**config.mk**
```make
export PLATFORM = asap7
export DESIGN_NAME = gpr_wr_arbiter_flat
export DESIGN_NICKNAME = d
export VERILOG_FILES = /design/src/rtl/gpr_wr_arbiter_pkg.sv /design/src/rtl/gpr_wr_arbiter_if.sv /design/src/rtl/gpr_wr_arbiter_wr_fifo.sv /design/src/rtl/gpr_wr_arbiter.sv /design/src/flat_wrapper.sv
export SDC_FILE = /design/constraint.sdc
export NUM_CORES = 1
export LEC_CHECK = 0
export BUFFER_PORTS_ARGS = -buffer_cell BUFx3_ASAP7_75t_R
export CELL_PAD_IN_SITES_DETAIL_PLACEMENT = 0
export CELL_PAD_IN_SITES_GLOBAL_PLACEMENT = 1
export CORE_ASPECT_RATIO = 0.7
export CORE_UTILIZATION = 40
export CORNER = BC
export DETAILED_ROUTE_END_ITERATION = 8
export PLACE_DENSITY_LB_ADDON = 0.1
export SYNTH_ARGS = -nofsm -noshare
export SYNTH_HDL_FRONTEND = slang
export SYNTH_SLANG_ARGS = --single-unit
```
**constraint.sdc**
```tcl
# times in ps, capacitances in fF
create_clock -name clk -period 374 [get_ports clk]
set_clock_uncertainty 15 [all_clocks]
set_input_delay 74.8 -clock clk [delete_from_list [all_inputs] [get_ports clk]]
set_output_delay 74.8 -clock clk [all_outputs]
set_load 0.5 [all_outputs]
```
**src/rtl/gpr_wr_arbiter_pkg.sv**
```systemverilog
// Shared definitions for the GPR write path.
// Holds the register-file geometry (also used by the gpr module), the
// register-zero constant and the grant-source encoding of the arbiter.
package gpr_wr_arbiter_pkg;
  localparam int GPR_AW = 5;
  localparam int GPR_DW = 32;
  localparam logic [GPR_AW-1:0] GPR_ZERO = '0;

  // Which source drives the gpr write port this cycle.
  typedef enum logic [1:0] {
    GNT_NONE,
    GNT_A,     // writeback stage
    GNT_HEAD,  // oldest queued MD result
    GNT_BYP    // MD result written straight through, FIFO empty
  } gnt_e;
endpackage

```
**src/rtl/gpr_wr_arbiter_if.sv**
```systemverilog
// Bus bundle between requesters / hazard unit / gpr and the write arbiter.
//   a_*      : writeback-stage write request (a_ready back)
//   b_*      : multiply/divide result (b_ready back)
//   q_rs/rt  : hazard-unit query addresses, pend_rs/rt answers
//   gpr_*    : the register file's single write port
// master = environment side, slave = arbiter side.
interface gpr_wr_arbiter_if
  import gpr_wr_arbiter_pkg::*;
#(
  parameter int AW = GPR_AW,
  parameter int DW = GPR_DW
);
  logic          a_valid, a_ready;
  logic [AW-1:0] a_rd;
  logic [DW-1:0] a_wd;
  logic          b_valid, b_ready;
  logic [AW-1:0] b_rd;
  logic [DW-1:0] b_wd;
  logic [AW-1:0] q_rs, q_rt;
  logic          pend_rs, pend_rt;
  logic          gpr_we;
  logic [AW-1:0] gpr_rd;
  logic [DW-1:0] gpr_wd;

  modport master (
    output a_valid, a_rd, a_wd, b_valid, b_rd, b_wd, q_rs, q_rt,
    input  a_ready, b_ready, pend_rs, pend_rt, gpr_we, gpr_rd, gpr_wd
  );
  modport slave (
    input  a_valid, a_rd, a_wd, b_valid, b_rd, b_wd, q_rs, q_rt,
    output a_ready, b_ready, pend_rs, pend_rt, gpr_we, gpr_rd, gpr_wd
  );
endinterface

```
**src/rtl/gpr_wr_arbiter_wr_fifo.sv**
```systemverilog
// wr_fifo: small synchronous FIFO of pending MD writes {rd, wd}.
// Ports: clk, rst (sync, active-low); push_i/wrd_i/wwd_i enqueue;
// pop_i dequeues; head_rd_o/head_wd_o oldest entry; count_o occupancy;
// vld_o/addr_o per-slot valid + destination for the scoreboard compare.
// Caller must never push when full nor pop when empty.
module wr_fifo
  import gpr_wr_arbiter_pkg::*;
#(
  parameter int DEPTH = 2,
  parameter int AW    = GPR_AW,
  parameter int DW    = GPR_DW,
  localparam int PW   = $clog2(DEPTH),
  localparam int CW   = PW + 1
) (
  input  logic                     clk,
  input  logic                     rst,
  input  logic                     push_i,
  input  logic [AW-1:0]            wrd_i,
  input  logic [DW-1:0]            wwd_i,
  input  logic                     pop_i,
  output logic [AW-1:0]            head_rd_o,
  output logic [DW-1:0]            head_wd_o,
  output logic [CW-1:0]            count_o,
  output logic [DEPTH-1:0]         vld_o,
  output logic [DEPTH-1:0][AW-1:0] addr_o
);
  logic [DEPTH-1:0][AW-1:0] rd_q;
  logic [DEPTH-1:0][DW-1:0] wd_q;
  logic [DEPTH-1:0]         vld_q;
  logic [PW-1:0]            wptr_q, rptr_q;
  logic [CW-1:0]            cnt_q;

  always_ff @(posedge clk) begin
    if (!rst) begin
      wptr_q <= '0;
      rptr_q <= '0;
      cnt_q  <= '0;
      vld_q  <= '0;
    end else begin
      // push never targets the slot being popped (no push when full)
      if (push_i) begin
        vld_q[wptr_q] <= 1'b1;
        wptr_q        <= wptr_q + 1'b1;
      end
      if (pop_i) begin
        vld_q[rptr_q] <= 1'b0;
        rptr_q        <= rptr_q + 1'b1;
      end
      case ({push_i, pop_i})
        2'b10:   cnt_q <= cnt_q + 1'b1;
        2'b01:   cnt_q <= cnt_q - 1'b1;
        default: cnt_q <= cnt_q;
      endcase
    end
  end

  // payload needs no reset: qualified by vld_q
  always_ff @(posedge clk) begin
    if (push_i) begin
      rd_q[wptr_q] <= wrd_i;
      wd_q[wptr_q] <= wwd_i;
    end
  end

  assign head_rd_o = rd_q[rptr_q];
  assign head_wd_o = wd_q[rptr_q];
  assign count_o   = cnt_q;
  assign vld_o     = vld_q;
  assign addr_o    = rd_q;
endmodule

```
**src/rtl/gpr_wr_arbiter.sv**
```systemverilog
// gpr_wr_arbiter: shares the GPR write port between the writeback stage
// (A, priority, never buffered) and the MD unit (B, buffered in wr_fifo),
// with a starvation guard for queued B results and a pending-write
// scoreboard for the hazard unit.
// Ports: clk, rst (sync, active-low), bus (gpr_wr_arbiter_if.slave).
module gpr_wr_arbiter
  import gpr_wr_arbiter_pkg::*;
#(
  parameter int DEPTH        = 2,
  parameter int STARVE_LIMIT = 4,
  parameter int AW           = GPR_AW,
  parameter int DW           = GPR_DW
) (
  input  logic clk,
  input  logic rst,
  gpr_wr_arbiter_if.slave bus
);
  localparam int CW = $clog2(DEPTH) + 1;
  localparam int SW = $clog2(STARVE_LIMIT + 1);

  logic [CW-1:0]            count;
  logic [DEPTH-1:0]         ent_vld;
  logic [DEPTH-1:0][AW-1:0] ent_rd;
  logic [AW-1:0]            head_rd;
  logic [DW-1:0]            head_wd;
  logic [SW-1:0]            starve_q, starve_d;
  logic fifo_empty, stall, b_rdy, eff_a, eff_b_acc, push, pop;
  logic hit_rs, hit_rt;
  gnt_e gnt;

  assign fifo_empty = (count == '0);
  assign stall      = (starve_q == SW'(STARVE_LIMIT));
  assign b_rdy      = rst & (count < CW'(DEPTH));
  assign eff_a      = bus.a_valid & (bus.a_rd != '0);
  // accepted B that actually needs a write (rd==0 is accepted and dropped)
  assign eff_b_acc  = bus.b_valid & b_rdy & (bus.b_rd != '0);

  always_comb begin
    gnt = GNT_NONE;
    if (!rst)               gnt = GNT_NONE;
    else if (stall)         gnt = fifo_empty ? GNT_NONE : GNT_HEAD;
    else if (eff_a)         gnt = GNT_A;
    else if (!fifo_empty)   gnt = GNT_HEAD;
    else if (eff_b_acc)     gnt = GNT_BYP;
  end

  assign pop  = (gnt == GNT_HEAD);
  assign push = eff_b_acc & (gnt != GNT_BYP);

  always_comb begin
    bus.gpr_we = 1'b0;
    bus.gpr_rd = '0;
    bus.gpr_wd = '0;
    case (gnt)
      GNT_A:    begin bus.gpr_we = 1'b1; bus.gpr_rd = bus.a_rd; bus.gpr_wd = bus.a_wd; end
      GNT_HEAD: begin bus.gpr_we = 1'b1; bus.gpr_rd = head_rd;  bus.gpr_wd = head_wd;  end
      GNT_BYP:  begin bus.gpr_we = 1'b1; bus.gpr_rd = bus.b_rd; bus.gpr_wd = bus.b_wd; end
      default:  ;
    endcase
  end

  assign bus.a_ready = ~stall | ~rst;
  assign bus.b_ready = b_rdy;

  // Counts A wins that overtake a waiting head; a pop or empty FIFO
  // means nobody is being starved.
  always_comb begin
    starve_d = starve_q;
    if (pop || fifo_empty)                                 starve_d = '0;
    else if (gnt == GNT_A && starve_q != SW'(STARVE_LIMIT)) starve_d = starve_q + 1'b1;
  end

  always_ff @(posedge clk) begin
    if (!rst) starve_q <= '0;
    else      starve_q <= starve_d;
  end

  always_comb begin
    hit_rs = 1'b0;
    hit_rt = 1'b0;
    for (int i = 0; i < DEPTH; i++) begin
      hit_rs = hit_rs | (ent_vld[i] & (ent_rd[i] == bus.q_rs));
      hit_rt = hit_rt | (ent_vld[i] & (ent_rd[i] == bus.q_rt));
    end
  end

  assign bus.pend_rs = rst & (bus.q_rs != '0) & hit_rs;
  assign bus.pend_rt = rst & (bus.q_rt != '0) & hit_rt;

  wr_fifo #(.DEPTH(DEPTH), .AW(AW), .DW(DW)) u_fifo (
    .clk       (clk),
    .rst       (rst),
    .push_i    (push),
    .wrd_i     (bus.b_rd),
    .wwd_i     (bus.b_wd),
    .pop_i     (pop),
    .head_rd_o (head_rd),
    .head_wd_o (head_wd),
    .count_o   (count),
    .vld_o     (ent_vld),
    .addr_o    (ent_rd)
  );
endmodule

```
**src/flat_wrapper.sv**
```systemverilog
// flat-port wrapper written by rule: the top's interface ports become plain ports
module gpr_wr_arbiter_flat import gpr_wr_arbiter_pkg::*;
#(
  parameter int DEPTH        = 2,
  parameter int STARVE_LIMIT = 4,
  parameter int AW           = GPR_AW,
  parameter int DW           = GPR_DW
)
  (clk, rst, bus_a_valid, bus_a_rd, bus_a_wd, bus_b_valid, bus_b_rd, bus_b_wd, bus_q_rs, bus_q_rt, bus_a_ready, bus_b_ready, bus_pend_rs, bus_pend_rt, bus_gpr_we, bus_gpr_rd, bus_gpr_wd);
  gpr_wr_arbiter_if #(.AW(AW), .DW(DW)) bus_i ();
  input  logic clk;
  input  logic rst;
  input wire logic [$bits(bus_i.a_valid)-1:0] bus_a_valid;
  input wire logic [$bits(bus_i.a_rd)-1:0] bus_a_rd;
  input wire logic [$bits(bus_i.a_wd)-1:0] bus_a_wd;
  input wire logic [$bits(bus_i.b_valid)-1:0] bus_b_valid;
  input wire logic [$bits(bus_i.b_rd)-1:0] bus_b_rd;
  input wire logic [$bits(bus_i.b_wd)-1:0] bus_b_wd;
  input wire logic [$bits(bus_i.q_rs)-1:0] bus_q_rs;
  input wire logic [$bits(bus_i.q_rt)-1:0] bus_q_rt;
  output wire logic [$bits(bus_i.a_ready)-1:0] bus_a_ready;
  output wire logic [$bits(bus_i.b_ready)-1:0] bus_b_ready;
  output wire logic [$bits(bus_i.pend_rs)-1:0] bus_pend_rs;
  output wire logic [$bits(bus_i.pend_rt)-1:0] bus_pend_rt;
  output wire logic [$bits(bus_i.gpr_we)-1:0] bus_gpr_we;
  output wire logic [$bits(bus_i.gpr_rd)-1:0] bus_gpr_rd;
  output wire logic [$bits(bus_i.gpr_wd)-1:0] bus_gpr_wd;
  assign bus_i.a_valid = bus_a_valid;
  assign bus_i.a_rd = bus_a_rd;
  assign bus_i.a_wd = bus_a_wd;
  assign bus_i.b_valid = bus_b_valid;
  assign bus_i.b_rd = bus_b_rd;
  assign bus_i.b_wd = bus_b_wd;
  assign bus_i.q_rs = bus_q_rs;
  assign bus_i.q_rt = bus_q_rt;
  assign bus_a_ready = bus_i.a_ready;
  assign bus_b_ready = bus_i.b_ready;
  assign bus_pend_rs = bus_i.pend_rs;
  assign bus_pend_rt = bus_i.pend_rt;
  assign bus_gpr_we = bus_i.gpr_we;
  assign bus_gpr_rd = bus_i.gpr_rd;
  assign bus_gpr_wd = bus_i.gpr_wd;
  gpr_wr_arbiter #(.DEPTH(DEPTH), .STARVE_LIMIT(STARVE_LIMIT), .AW(AW), .DW(DW)) u_core (.clk(clk), .rst(rst), .bus(bus_i));
endmodule
```
Word-level counts from Yosys, hierarchy flattened
Index checks and enable logic that the tools add are counted.

Register bits after elaboration: 83. Word-level logic and storage cells: 91. Input port bits: 88. Output and inout bits: 42.

Bitwise operators: 21. Eq/ne operators: 12. Magnitude comparators: 5. $add $sub $neg: 5. Multiplexer cells: 27. Reductions and logical operators: 12.

Operators with widths (count): $mux W32 (3); $pmux W32 S3 (1); $bwmux W64 (1); $demux W32 S1 (1); $eq A5 B5 Y1 (4); $reduce_bool A5 Y1 (4); $mux W2 (9); $mux W5 (3); $pmux W5 S3 (1); $and A1 B1 Y1 (13); $bwmux W10 (1); $eq A2 B2 Y1 const B (3); $demux W5 S1 (1); $eq A2 B1 Y1 const B (2); $lt A1 B2 Y1 const B (2); $pmux W2 S2 (1); $add A3 B1 Y3 const B (1); $eq A3 B3 Y1 const B (1); $logic_and A1 B1 Y1 (3); $mux W1 (3); $ne A3 B3 Y1 const B (1); $or A1 B1 Y1 (3); $reduce_or A3 Y1 (1); $add A1 B1 Y1 const B (2); 14 further kinds (17).

Logic depth before layout (Yosys ltp)
Gate-level depths: netlist of the first run.

Word-level depth: 15. Mapped depth: 9. Mapped depth without buffers: 6.

Hierarchy
Synthesis of the first run repeated with hierarchy kept, for this count alone.

Cells, all modules: 600. Area total of the unflattened synthesis: 74.023 um^2.

By module, submodules not included: wr_fifo (area an instance 50.563 um^2, instances 1, sequential area each 23.328 um^2, cells each 394); gpr_wr_arbiter (area an instance 23.459 um^2, instances 1, sequential area each 0.875 um^2, cells each 206).

Worst setup path after synthesis of the first run
Ideal clock, no wire load.

Path kind: input port to output port. From: input bus_a_rd[1]. To: output bus_gpr_wd[11]. Data required time: 284.2 ps. Stages on the path: 9. Setup slack: 35.4 ps. Data arrival time: 248.8 ps. Buffers on the path: 3. Cell sequence: OR5x1 > NAND2x1 > OA21x2 > BUFx6f > AND2x4 > AND3x2 > BUFx6f > BUFx6f > AO221x2.

Longest elaborated chain between the ends: 7. Elaborated cells on any way between the ends: 9. Those cells by class: eq/ne (3); mux (4); bitwise (1); reduce/logical (1).

Ends and longest elaborated chain: start: declaration (RTL line flat_wrapper.sv:14) `input wire logic [$bits(bus_i.a_rd)-1:0] bus_a_rd;`; $reduce_bool A5 Y1 * (RTL line gpr_wr_arbiter.sv:34) `assign eff_a = bus.a_valid & (bus.a_rd != '0);`; $and A1 B1 Y1 * (RTL line gpr_wr_arbiter.sv:34); $mux W2 * (RTL line gpr_wr_arbiter.sv:42) `else if (eff_a) gnt = GNT_A;`; $mux W2 * (RTL line gpr_wr_arbiter.sv:41) `else if (stall) gnt = fifo_empty ? GNT_NONE : GNT_HEAD;`; $mux W2 * (RTL line gpr_wr_arbiter.sv:40) `if (!rst) gnt = GNT_NONE;`; $eq A2 B2 Y1 or $eq A2 B1 Y1 (tied branches) (RTL line gpr_wr_arbiter.sv:54) `case (gnt)`; $pmux W32 S3 * (RTL line gpr_wr_arbiter.sv:54); end: declaration (RTL line flat_wrapper.sv:27) `output wire logic [$bits(bus_i.gpr_wd)-1:0] bus_gpr_wd;`.

Mark *: on every way between the ends. The rest lies on a longest branch, timed or not.

Worst setup path in the final report of the first run
From: input bus_b_rd[4]. To: output bus_gpr_wd[5].

Longest elaborated chain between the ends: 9. Elaborated cells on any way between the ends: 11. Those cells by class: eq/ne (3); mux (6); bitwise (1); reduce/logical (1).

Ends and longest elaborated chain: start: declaration (RTL line flat_wrapper.sv:17) `input wire logic [$bits(bus_i.b_rd)-1:0] bus_b_rd;`; $reduce_bool A5 Y1 * (RTL line gpr_wr_arbiter.sv:36) `assign eff_b_acc = bus.b_valid & b_rdy & (bus.b_rd != '0);`; $and A1 B1 Y1 * (RTL line gpr_wr_arbiter.sv:36); $mux W2 * (RTL line gpr_wr_arbiter.sv:44) `else if (eff_b_acc) gnt = GNT_BYP;`; $mux W2 * (RTL line gpr_wr_arbiter.sv:43) `else if (!fifo_empty) gnt = GNT_HEAD;`; $mux W2 * (RTL line gpr_wr_arbiter.sv:42); $mux W2 * (RTL line gpr_wr_arbiter.sv:41); $mux W2 * (RTL line gpr_wr_arbiter.sv:40); $eq A2 B2 Y1 or $eq A2 B1 Y1 (tied branches) (RTL line gpr_wr_arbiter.sv:54); $pmux W32 S3 * (RTL line gpr_wr_arbiter.sv:54).

Marks and branches as above.

==> qor.yml, run 1 <==
die:
  fp.coreArea_um2: 176
  initial_core_util: 0.405
  die_h_um: 13.2
  io_pins: 130
  dieArea_um2: 236
  rows: 41
  die_width_um: 17.9
cells_and_area:
  design_area_um2: 85.0
  syn_to_final_growth_pct: 19.5
  finalNetCount: 772
  drive_gt1_frac: 0.438
  diodes: 0
synthesis:
  netlist_top_cells_count: "NAND2x1 (107), DFFHQNx1 (83), OA21x2 (76), INVx1 (57), OR3x1 (29)"
  yosysUniqueCellTypes: 33
  synthArstFlopShare: 0
  syn_area_per_cell_um2: 0.126
  synthesis.nets: 652
  synth_seq_cells: 83
  yosys.area.top_type_share: 0.340
  yosys-top-cells-area: "DFFHQNx1 (34%), NAND2x1 (13%), OA21x2 (11%)"
  yosysSeqAreaShare: 0.340
  yosys_warnings: 1
  synth_area_um2: 71.1
  yosysMostFrequentCell: "NAND2x1"
  synthCells: 564
  synth_area_leader_cell: "DFFHQNx1"
  ys.flop_type: "DFFHQNx1"
setup_path:
  r2r-end: "u_core.u_fifo.addr_o[8]$_DFFE_PP_"
  crit_required_ps: 284
  cp.arrival_ps: 275
  cp_max_fo: 28
  startpoint_type: "input port"
  regToRegSetupSlack_ps: 96
  crit_type: "input port to output pin"
  reg2reg_depth: 8
  worst_setup_path_end_kind: "output pin"
  rr_startpoint: "u_core.starve_q[2]$_SDFFE_PP0P_"
routing:
  first_pass_iters: 4
  via_per_inst: 7.07
  wl_per_cell_um: 2.18
  route.detailed.drc: 0
  drtIter0Drc: 118
  ant_nets: 0
  vias: 5443
  routed_wl_um: 1680
clock_network:
  numCtsBuffers: 9
  path_clk_slew_ps: 19
  clock_path_buffers: 2
  cts-root-buf: "BUFx4"
  htree_levels: 3
  cts.sinks: 83
  postCtsHoldBufs: 0
  cts_tree: "done"
  clk_latency_ps: 48
grt:
  grt_pass1_vias: 5211
  grtUsageTotal: 0.0866
  grt_pass1_wl_um: 2650
  grt_overflow: 0
  grt_start_max_net_pins: 55
power_and_ir_drop:
  leakage_nw: 54.9
  p_per_area_nw_per_um2: 13000
  max-vdd-ir-drop_v: 0.00389
min_path:
  hold_path.startpoint: "bus_b_wd[21]"
  hold_class: "input port to register"
  hold_path_depth: 2
  min_to: "u_core.u_fifo.wd_q[53]$_DFFE_PP_"
timing:
  setup_tns_ps: 0
  period_minus_slack_ps: 365
  tightest_slew_ps: 98.1
  grt_setup_unrepaired: "false"
  finalSetupViolCount: 0
  fmax_ghz: 2.74
  maxSlewViolCount: 0
  relSlewSlack: 0.693
  fin_crit_sh: 0.976
  hold_viol: 0
place:
  place_area_um2: 83.0
  numPortBuffers: 129
  hpwl_um: 1240
  place.gp.congestion: 0.554
outcome:
  run_status: "finished clean"
job:
  max_cap_violations: 0
==> layer usage <==
metal / routed length (um) / track usage
M2: 754 / 0.215
M3: 727 / 0.153
M4: 127 / 0.0307
M5: 69 / 0.0280
M6: 0 / 0
M7: 0 / 0
==> stage by stage <==
step	util	power (mW)	setup slack (ps)	hold slack (ps)	std cells
2_1_floorplan	-	0.814	35.4	24.2	564
3_5_place_dp	0.472	0.899	5.60	25.9	753
3_3_place_gp	0.472	0.896	7.95	26.0	753
6_report	0.483	1.11	9.00	25.2	770
5_1_grt	0.483	1.14	0.602	21.5	770
4_1_cts	0.482	1.11	4.70	23.7	768
==> worst max-delay path by stage <==
stage	startpoint	end	slack [ps]	depth (start not counted)
CTS	u_core.u_fifo.count_o[1]$_SDFFE_PN0P_	bus_gpr_wd[24]	5	8
floorplan	bus_a_rd[1]	bus_gpr_wd[11]	35	9
detailed placement	bus_b_rd[1]	bus_gpr_wd[8]	6	9
global route	u_core.u_fifo.count_o[1]$_SDFFE_PN0P_	bus_gpr_wd[19]	0.6	9
global placement	bus_b_rd[1]	bus_gpr_wd[24]	8	9
finish	bus_b_rd[4]	bus_gpr_wd[5]	9	9
==> repair_timing <==
item / CTS / global route
gates resized for setup: 0 / 4
setup endpoints to repair: 0 / 31
setup buffers: 0 / 2
==> critical path, cell delays in order <==
cell and delay (ps):
BUFx3 13, OR5x1 42, AOI22x1 21, NOR3x2 21, BUFx6f 25, OR3x1 27, AOI21x1 9, AO221x2 18
BUFx3 12
==> kinds of logic after synthesis <==
| family | synth area share |
|---|---|
| AOI/OAI and AO/OA | 0.296 |
| and+or+nand+nor | 0.226 |
| buffers and inverters | 0.0964 |
| DFF | 0.340 |
| xor gates and xnor gates | 0.0406 |
==> placed cells by master (no fill, tap or decap), types with 4 or more instances in the layout <==
cell / netlist / routed
BUFx3: 1 / 142
NAND2x1: 107 / 107
DFFHQNx1: 83 / 82
OA21x2: 76 / 76
INVx1: 57 / 57
OR3x1: 29 / 29
AOI21x1: 28 / 28
AO21x1: 27 / 26
AND3x1: 19 / 19
AO221x2: 18 / 18
XOR2x2: 16 / 16
AO32x1: 11 / 11
BUFx6f: 15 / 10
BUFx4: 0 / 9
AO221x1: 8 / 8
AND2x2: 6 / 6
AND4x1: 6 / 6
OA211x2: 5 / 5
OR5x1: 4 / 4
==> layout make-up <==
| type | count | area (um^2) |
|---|---|---|
| Sequential cell | 83 | 24.2 |
| Inverter | 57 | 2.49 |
| Clock buffer | 14 | 1.60 |
| Fill cell | 922 | 90.8 |
| Timing Repair Buffer | 153 | 14.1 |
| Clock inverter | 1 | 0.0729 |
| Tap cell | 82 | 2.39 |
| Multi-Input combinational cell | 380 | 40.1 |
==> report_power, final <==
part           leakage, nW  internal [mW]  switching (mW)  total [mW]
clock                 1.32          0.105           0.113       0.218
sequential            12.1          0.457          0.0659       0.523
combinational         41.5          0.227           0.137       0.364
==> state kept, by name, summed over array words and instances, names as in the netlist <==
register / cells
u_core.u_fifo.wptr_q: 1
u_core.u_fifo.addr_o: 10
u_core.u_fifo.rptr_q: 1
u_core.u_fifo.vld_o: 2
u_core.u_fifo.wd_q: 64
u_core.u_fifo.count_o: 2
u_core.starve_q: 3
Power figures use the tool's default switching activity.
==> run 2, diff against run 1 <==
--- a/config.mk
+++ b/config.mk
@@ -5,13 +5,13 @@
 export SDC_FILE = /design/constraint.sdc
 export NUM_CORES = 1
 export LEC_CHECK = 0
-export BUFFER_PORTS_ARGS = -buffer_cell BUFx3_ASAP7_75t_R
 export CELL_PAD_IN_SITES_DETAIL_PLACEMENT = 0
 export CELL_PAD_IN_SITES_GLOBAL_PLACEMENT = 1
 export CORE_ASPECT_RATIO = 0.7
-export CORE_UTILIZATION = 40
+export CORE_UTILIZATION = 45
 export CORNER = BC
 export DETAILED_ROUTE_END_ITERATION = 8
+export DONT_BUFFER_PORTS = 1
 export PLACE_DENSITY_LB_ADDON = 0.1
 export SYNTH_ARGS = -nofsm -noshare
 export SYNTH_HDL_FRONTEND = slang
==> qor.yml, run 2 (synthesis gave the netlist of run 1 again) <==
outcome:
  run_status: "finished clean"
die:
  initial_core_util: 0.463  # +0.0587
  die_h_um: 12.5  # -4.9%
  rows: 38  # -7.3%
  io_pins: 130  # unchanged
  dieArea_um2: 213  # -9.7%
  fp.coreArea_um2: 153  # -13%
  die_width_um: 17.0  # -5.1%
routing:
  m3WireLength_um: 644  # -11%
  first_pass_iters: 4  # unchanged
  ant_nets: 0  # unchanged
  wl_m2_um: 669  # -11%
  drtIter0Drc: 93  # -21%
  route.detailed.drc: 0  # unchanged
  wl_m4_um: 174  # +37%
  routed_wl_um: 1580  # -5.7%
  via_per_inst: 7.74  # +9.6%
  wl_per_cell_um: 2.51  # +15%
  vias: 4879  # -10%
clock_network:
  cts_resized: 0  # unchanged
  htree_levels: 3  # unchanged
  cts_tree: "done"
  postCtsHoldBufs: 0  # unchanged
  postCtsSetupBuffers: 0  # unchanged
  clock_path_buffers: 2  # unchanged
  cts-root-buf: "BUFx4"
  numCtsBuffers: 9  # unchanged
  cts.sinks: 83  # unchanged
  clk_latency_ps: 48  # about the same
  path_clk_slew_ps: 18  # about the same
cells_and_area:
  final_util: 0.477  # -0.00667
  diodes: 0  # unchanged
  fill_cells: 769  # -17%
  syn_to_final_growth_pct: 2.93
  final_common_cell: "NAND2x1"
  finalNetCount: 639  # -17%
  design_area_um2: 73.2  # -14%
  largest_reg_flops: 64  # unchanged
  regMostFlops: "u_core.u_fifo.wd_q"
  drive_gt1_frac: 0.296  # -0.141
  final_cell_mix: "NAND2x1 (107), DFFHQNx1 (83), OA21x2 (76)"
  layout.cells.non_filler: 630  # -18%
setup_path:
  max_stage_delay_ps: 44  # about the same
  crit_path_cell_trace: "INVx1 -> AND3x1 -> NOR3x2 -> BUFx6f -> OR3x1 -> AOI21x1 -> AO221x2"
  crit_type: "register to output pin"
  worst_setup_path_end_kind: "output pin"
  cp_top_family: "simple AND/OR/NAND/NOR gates"
  reg2reg_depth: 8  # unchanged
  crit_required_ps: 284  # about the same
  path_depth: 7  # -2
  startpoint_type: "register"
  slowest_stage: "DFFHQNx1"
  cp.arrival_ps: 270  # -6 ps
  rr_startpoint: "u_core.starve_q[2]$_SDFFE_PP0P_"
  cp_max_fo: 32  # +14%
  cp.buffers_inverters: 2  # -1
  crit_start: "u_core.starve_q[2]$_SDFFE_PP0P_"
timing:
  maxSlewViolCount: 0  # unchanged
  fmax_ghz: 2.78  # +1.6%
  period_minus_slack_ps: 359  # -5.68 ps
  fin_hold_ws_ps: 9.25  # -16.0 ps
  relSlewSlack: 0.705  # +0.0120
  finalSetupViolCount: 0  # unchanged
  hold_viol: 0  # unchanged
  setup_tns_ps: 0  # unchanged
  fin_crit_sh: 0.961  # -0.0152
  tightest_slew_ps: 94.3  # -3.83 ps
  grt_setup_unrepaired: "false"
place:
  place_area_um2: 71.3  # -14%
  place.gp.congestion: 0.545  # -1.5%
  numPortBuffers: 0  # -100%
  hpwl_um: 1140  # -8.5%
  dpl.cell_count: 616  # -18%
grt:
  grt_pass1_wl_um: 2400  # -9.3%
  grt_pass1_vias: 4634  # -11%
  grt_overflow: 0  # unchanged
  grtUsageTotal: 0.0904  # +0.00381
  grt_start_max_net_pins: 33  # -40%
min_path:
  hold_path_depth: 1  # -1
  hold_class: "input port to register"
  hold_path.startpoint: "rst"
job:
  max_cap_violations: 0  # unchanged
power_and_ir_drop:
  max-vdd-ir-drop_v: 0.00328  # -16%
  leakage_nw: 45.6  # -17%
  p_per_area_nw_per_um2: 14500  # +12%
## run 2: per-layer routing
| layer | global-route usage | part of all wire | vias to the layer above |
|---|---|---|---|
| M1 | - | - | 1916 |
| M2 | 0.215 | 0.42 | 2585 |
| M3 | 0.158 | 0.41 | 287 |
| M4 | 0.0405 | 0.11 | 89 |
| M5 | 0.0329 | 0.059 | 2 |
| M6 | 0 | 0 | 0 |
| M7 | 0 | 0 | - |
## run 2: path summary, 6_finish.rpt
kind              slack, ps                                 to
hold / removal            9  u_core.u_fifo.wptr_q$_SDFFE_PN0P_
setup / recovery         15                     bus_gpr_wd[14]
setup reg to reg         76  u_core.u_fifo.addr_o[0]$_DFFE_PP_
hold reg to reg          27  u_core.u_fifo.vld_o[1]$_SDFF_PN0_
## run 2: metrics by stage
| stage | power (mW) | worst slack [ps] |
|---|---|---|
| detailed placement | 0.834 | 21.7 |
| global placement | 0.832 | 25.0 |
| global route | 1.09 | 3.56 |
| CTS | 1.07 | 15.4 |
| floorplan | 0.814 | 35.4 |
| finish | 1.06 | 14.7 |
## run 2: cell type report
type,count,area [um^2],area share
multi-input combinational,380,40.0,0.547
sequential,83,24.2,0.331
inverter,57,2.49,0.0341
timing repair buffer,20,2.33,0.0319
tap,76,2.22,0.0303
clock buffer,14,1.90,0.0259
## run 2: report_power, final
group	internal (mW)	total, mW	switching (mW)
registers	0.457	0.523	0.0651
logic	0.182	0.300	0.118
clock network	0.127	0.240	0.113
